$ cat config.mk
export PLATFORM = asap7
export DESIGN_NAME = ps2h
export DESIGN_NICKNAME = d
export VERILOG_FILES = /design/src/rtl/ps2h.sv
export SDC_FILE = /design/constraint.sdc
export NUM_CORES = 1
export LEC_CHECK = 0
export BUFFER_PORTS_ARGS = -buffer_cell BUFx4_ASAP7_75t_R
export CAP_MARGIN = 40
export CORE_MARGIN = 2
export CORE_UTILIZATION = 40
export CORNER = BC
export CTS_CLUSTER_SIZE = 20
export DETAILED_ROUTE_END_ITERATION = 10
export HOLD_SLACK_MARGIN = 15.0
export PLACE_DENSITY_LB_ADDON = 0.3
export SYNTH_ARGS = -nofsm -noshare
export SYNTH_HDL_FRONTEND = slang
export SYNTH_SLANG_ARGS = --single-unit
$ cat constraint.sdc
# times in ps, capacitances in fF
create_clock -name clock -period 505 [get_ports clock]
set_input_delay 50.5 -clock clock [delete_from_list [all_inputs] [get_ports clock]]
set_output_delay 50.5 -clock clock [all_outputs]
set_load 10 [all_outputs]
$ cat src/rtl/ps2h.sv
// PS/2 host-to-device transmitter: inhibits the bus, requests to send, shifts out
// one byte with odd parity on device clock falls, then checks the device ACK.
module ps2h #(
  parameter int INHIBIT = 2800,
  parameter int SETUP   = 16,
  parameter int TIMEOUT = 560000
) (
  input  logic       clock,
  input  logic       reset,
  input  logic [1:0] ps2,
  output logic [1:0] ps2oe,
  input  logic       strb,
  input  logic [7:0] code,
  output logic       busy,
  output logic       done,
  output logic       error
);

  localparam int DMAX = (INHIBIT > SETUP) ? INHIBIT : SETUP;
  localparam int DW   = (DMAX > 1) ? $clog2(DMAX) : 1;
  localparam int TW   = (TIMEOUT > 1) ? $clog2(TIMEOUT) : 1;

  typedef enum logic [2:0] {
    S_IDLE,
    S_INHIBIT,
    S_REQ,
    S_XFER,
    S_ACK,
    S_RELEASE
  } state_t;

  state_t          state_q;
  logic [7:0]      flt_q;
  logic            clkf_q;
  logic            dat_q;
  logic [8:0]      sh_q;
  logic [3:0]      n_q;
  logic [DW-1:0]   dly_q;
  logic [TW-1:0]   tmo_q;
  logic [1:0]      ps2oe_q;
  logic            busy_q;
  logic            done_q;
  logic            error_q;
  logic            fall;
  logic            timed;

  assign fall  = clkf_q & (flt_q == 8'h00);
  assign timed = (state_q == S_XFER) || (state_q == S_ACK) || (state_q == S_RELEASE);

  assign ps2oe = ps2oe_q;
  assign busy  = busy_q;
  assign done  = done_q;
  assign error = error_q;

  // Filter starts at the idle-high level so reset never produces a spurious fall.
  always_ff @(posedge clock or posedge reset) begin
    if (reset) begin
      flt_q  <= 8'hFF;
      clkf_q <= 1'b1;
      dat_q  <= 1'b1;
    end else begin
      flt_q <= {flt_q[6:0], ps2[0]};
      dat_q <= ps2[1];
      if (flt_q == 8'hFF) begin
        clkf_q <= 1'b1;
      end else if (flt_q == 8'h00) begin
        clkf_q <= 1'b0;
      end
    end
  end

  always_ff @(posedge clock or posedge reset) begin
    if (reset) begin
      state_q <= S_IDLE;
      sh_q    <= '0;
      n_q     <= '0;
      dly_q   <= '0;
      tmo_q   <= '0;
      ps2oe_q <= 2'b00;
      busy_q  <= 1'b0;
      done_q  <= 1'b0;
      error_q <= 1'b0;
    end else begin
      done_q  <= 1'b0;
      error_q <= 1'b0;
      if (timed && (tmo_q == TW'(TIMEOUT - 1))) begin
        ps2oe_q <= 2'b00;
        error_q <= 1'b1;
        busy_q  <= 1'b0;
        state_q <= S_IDLE;
      end else begin
        if (timed) begin
          tmo_q <= tmo_q + TW'(1);
        end
        case (state_q)
          S_IDLE: begin
            if (strb) begin
              sh_q    <= {~^code, code};
              ps2oe_q <= 2'b01;
              dly_q   <= '0;
              busy_q  <= 1'b1;
              state_q <= S_INHIBIT;
            end
          end
          S_INHIBIT: begin
            if (dly_q == DW'(INHIBIT - 1)) begin
              dly_q   <= '0;
              ps2oe_q <= 2'b11;
              state_q <= S_REQ;
            end else begin
              dly_q <= dly_q + DW'(1);
            end
          end
          S_REQ: begin
            if (dly_q == DW'(SETUP - 1)) begin
              ps2oe_q <= 2'b10;
              n_q     <= '0;
              tmo_q   <= '0;
              state_q <= S_XFER;
            end else begin
              dly_q <= dly_q + DW'(1);
            end
          end
          S_XFER: begin
            if (fall) begin
              if (n_q == 4'd9) begin
                ps2oe_q[1] <= 1'b0;
                state_q    <= S_ACK;
              end else begin
                ps2oe_q[1] <= ~sh_q[n_q];
              end
              n_q <= n_q + 4'd1;
            end
          end
          S_ACK: begin
            // Device acknowledges by holding data low across its last clock.
            if (fall) begin
              if (!dat_q) begin
                state_q <= S_RELEASE;
              end else begin
                error_q <= 1'b1;
                busy_q  <= 1'b0;
                ps2oe_q <= 2'b00;
                state_q <= S_IDLE;
              end
            end
          end
          S_RELEASE: begin
            if (clkf_q && dat_q) begin
              done_q  <= 1'b1;
              busy_q  <= 1'b0;
              ps2oe_q <= 2'b00;
              state_q <= S_IDLE;
            end
          end
          default: state_q <= S_IDLE;
        endcase
      end
    end
  end

endmodule

==> flow_summary_export.csv <==
group,metric,value,unit
run_status,outcome,"completed",
logic_synthesis,synthCells,356,
placement,numPlacedInstances,504,
floorplan,initial_core_utilization,41.1,%
logic_synthesis,synth_area_leader_cell,"DFFASRHQNx1",
timing,post-route-period-util,53.9,%
timing,timing.setup.tns,0,ps
floorplan,die_w,15.5,µm
cells_and_area,antennaDiodeCount,0,
power_and_ir_drop,pwr-share-comb,44.6,%
timing,report.final.setup_viol,0,
placement,gp_congestion,0.544,
worst_setup_path,worstPathCellList,"OR3x2, AO21x2, OR5x1, OR4x1, AOI21x1",
logic_synthesis,synth_area_per_cell,0.150,µm²
timing,worst-slew-pin-transition,138,ps
floorplan,die_area,242,µm²
timing,timing.max_slew.rel_slack,57.0,%
worst_setup_path,cp_endpoint_kind,"flip-flop",
clock_network,clockBufferDepth,2,
cells_and_area,post_route_cells_drive_above_1_share,27.5,%
detailed_routing,avgRoutedWirePerCell,1.76,µm
timing,rsz0062_at_grt,"no",
power_and_ir_drop,power_per_cell_area,12200,nW/µm²
detailed_routing,wl_m2,359,µm
clock_network,clock_tree.root_cell,"BUFx4",
logic_synthesis,ys_ff_latch,63,
detailed_routing,first_pass_iters,4,
flow_run,cap_viol_max_count,0,
grt,first_global_vias,3315,
cells_and_area,layout.nets,448,
timing,clock_period_minus_worst_slack,272,ps
detailed_routing,post-route-drc-count,0,
floorplan,row_count,42,
logic_synthesis,yosysTopAreaCellShare,44.8,%
logic_synthesis,netlist_top_cells_area,"DFFASRHQNx1 (45%), AO21x1 (3.9%), OAI21x1 (3.7%)",
worst_setup_path,flop_to_flop_setup_slack,233,ps
cells_and_area,stdcell_count,524,
worst_setup_path,cp_slowest_stage_delay,78,ps
detailed_routing,ant_nets,0,
logic_synthesis,dominantRegCellSynth,"DFFASRHQNx1",
placement,io_buffer_count,17,
detailed_routing,first_iter_violations,147,
detailed_routing,routed_via_density,6.73,
floorplan,dieHeight,15.5,µm
clock_network,clock_latency_reported_for_the_late_side_of_the_worst_skew_pair,46,ps
power_and_ir_drop,power.internal,0.459,mW
detailed_routing,maxUsedRoutingLayer,"M5",
cells_and_area,post_synthesis_to_final_layout_area_growth,14.8,%
worst_setup_path,worst_reg_to_reg_cells,5,
logic_synthesis,asr_flop_ratio_synth,100,%
power_and_ir_drop,static-leakage-power,28.5,nW
timing,finalClockSkew,2.76,ps
floorplan,core_area,130,µm²
grt,grtUsageTotal,4.80,%
power_and_ir_drop,p_switching,0.289,mW
cells_and_area,filler_cells,656,
worst_setup_path,timing.rr.end,"tmo_q[16]",
logic_synthesis,yosysWarningCount,1,
worst_setup_path,worstSetupStartpointType,"flip-flop",
worst_setup_path,slowest_stage,"DFFASRHQNx1",
logic_synthesis,synthesis.area,53.3,µm²
grt,grt_remaining_overflow,0,
logic_synthesis,seq_area_frac_synth,44.8,%
clock_network,cts_sinks,63,
worst_setup_path,regToRegStartpoint,"state_q[0]",
worst_hold_path,min-delay-path-class,"in2async",
timing,achievable_freq,3670,MHz
logic_synthesis,yosysUniqueCellTypes,42,
power_and_ir_drop,p_sw_share,38.6,%
timing,timing_max_transition_violations_final,0,
clock_network,htree_levels,3,
clock_network,tritoncts,"done",
clock_network,clkTransAtPathRegs,15,ps
power_and_ir_drop,power.ir.vdd_worst,2750,µV
detailed_routing,wl,921,µm
detailed_routing,dr_wl_m4,74,µm
detailed_routing,via_total_after_detailed_routing,3529,
worst_setup_path,timing_worst_setup_path_type,"reg2reg",
power_and_ir_drop,p_seq_share,33.9,%
grt,grt_start_max_net_pins,52,
timing,report.final.hold_viol_count,0,
worst_setup_path,critPathArrivalTime,305,ps
detailed_routing,wl_m3,468,µm
floorplan,pin_count,18,
clock_network,cts_setup_buffers,0,
power_and_ir_drop,clock_power_share,21.5,%
worst_setup_path,worst_ep_required_time,537,ps
worst_setup_path,cp_max_fo,13,
grt,grt_pass1_wl,1530,µm
clock_network,cts_made_buffers,9,
placement,detailedPlacementHpwl,675,µm
[metrics by stage]
stage	worst slack, ps	total power, mW	cell area, µm²	utilization [%]	hold WS (ps)
after floorplan	270	0.561	56.0	-	35.4
after global placement	238	0.589	59.0	45.4	36.6
after detailed placement	236	0.591	59.0	45.4	37.4
after CTS	233	0.752	61.1	47.0	16.9
after global routing	225	0.776	61.2	47.2	18.6
final	233	0.748	61.2	47.2	21.1
[power by group through the flow]
stage,logic (mW),clock network (mW),registers [mW]
detailed placement,0.334,0,0.257
global placement,0.332,0,0.257
finish,0.333,0.161,0.254
floorplan,0.325,0,0.236
CTS,0.334,0.163,0.254
global route,0.349,0.170,0.257
[how the worst max path moves through the flow]
stage / from / endpoint / slack [ps] / cells past startpoint
after CTS: state_q[0] / tmo_q[16] / 233 / 5
after global placement: state_q[0] / tmo_q[16] / 238 / 5
after global routing: state_q[0] / tmo_q[16] / 225 / 5
after detailed placement: state_q[0] / tmo_q[16] / 236 / 5
after floorplan: tmo_q[1] / tmo_q[16] / 270 / 7
final: state_q[0] / tmo_q[16] / 233 / 5
[layout by cell type (no fill, tap or decap), types with 3 or more instances in the layout]
cell	netlist	layout
DFFASRHQNx1	63	63
TIEHIx1	1	63
INVx1	36	35
BUFx4	0	26
AO21x1	24	24
AND3x1	21	21
NAND2x1	20	20
OR3x1	18	18
OAI21x1	17	17
AND2x2	15	15
NOR2x1	14	14
OA21x2	14	14
OA211x2	10	10
XOR2x2	9	9
OR4x1	8	8
AND4x1	8	8
AOI21x1	7	7
AO31x2	7	7
XNOR2x2	7	7
BUFx2	10	6
AO32x1	5	5
OR3x2	4	4
OR2x2	4	4
OR5x1	4	4
AND3x2	3	3
NOR3x1	3	3
[critical path, delay by kind of cell (launching register included)]
kind	cells	cell delay [ps]
simple gates	3	140
compound gates	2	38
flops	1	78
[metal layers]
layer | global-route usage, % | vias up
M1 | - | 1346
M2 | 9.99 | 2013
M3 | 9.78 | 151
M4 | 1.97 | 19
M5 | 1.65 | 0
M6 | 0 | 0
M7 | 0 | -
[sequential cells by signal, indices dropped and copies added, names as in the netlist]
name	count
state_q	3
error	1
flt_q	8
n_q	4
dly_q	12
tmo_q	20
clkf_q	1
dat_q	1
done	1
ps2oe	2
sh_q	9
busy	1
[synthesized netlist by cell type, types with 3 or more instances]
cell type,count
AND2x2,15
AND3x1,21
AND3x2,3
AND4x1,8
AO21x1,24
AO31x2,7
AO32x1,5
AOI21x1,7
BUFx2,10
BUFx3,3
DFFASRHQNx1,63
INVx1,36
NAND2x1,20
NOR2x1,14
NOR3x1,3
OA211x2,10
OA21x2,14
OAI21x1,17
OR2x2,4
OR3x1,18
OR3x2,4
OR4x1,8
OR5x1,4
XNOR2x2,7
XOR2x2,9
[cell families (layout without fill, tap and decap cells)]
group / after synthesis / count (layout) / share of synthesized area (%)
AO/OA/AOI/OAI: 93 / 93 / 21.1
flip-flops: 63 / 63 / 44.8
XOR/XNOR: 16 / 16 / 4.81
AND/OR/NAND/NOR: 129 / 129 / 23.3
buffers and inverters: 54 / 76 / 5.85
other: 1 / 63 / 0.0820
[area by class of cell]
| class | count | area [µm²] | area share, % |
|---|---|---|---|
| Clock inverter | 1 | 0.0875 | 0.143 |
| Inverter | 38 | 1.76 | 2.88 |
| Multi-Input combinational cell | 238 | 26.3 | 42.9 |
| Timing Repair Buffer | 22 | 2.11 | 3.45 |
| Clock buffer | 15 | 1.88 | 3.07 |
| Tap cell | 84 | 2.45 | 4.00 |
| Sequential cell | 63 | 23.9 | 39.0 |
| Tie cell | 63 | 2.76 | 4.50 |
[what timing repair did]
action,4_1_cts,5_1_grt
resized for setup,0,0
hold buffers,2,2
endpoints found under the hold margin,2,2
Power figures use the tool's default switching activity.
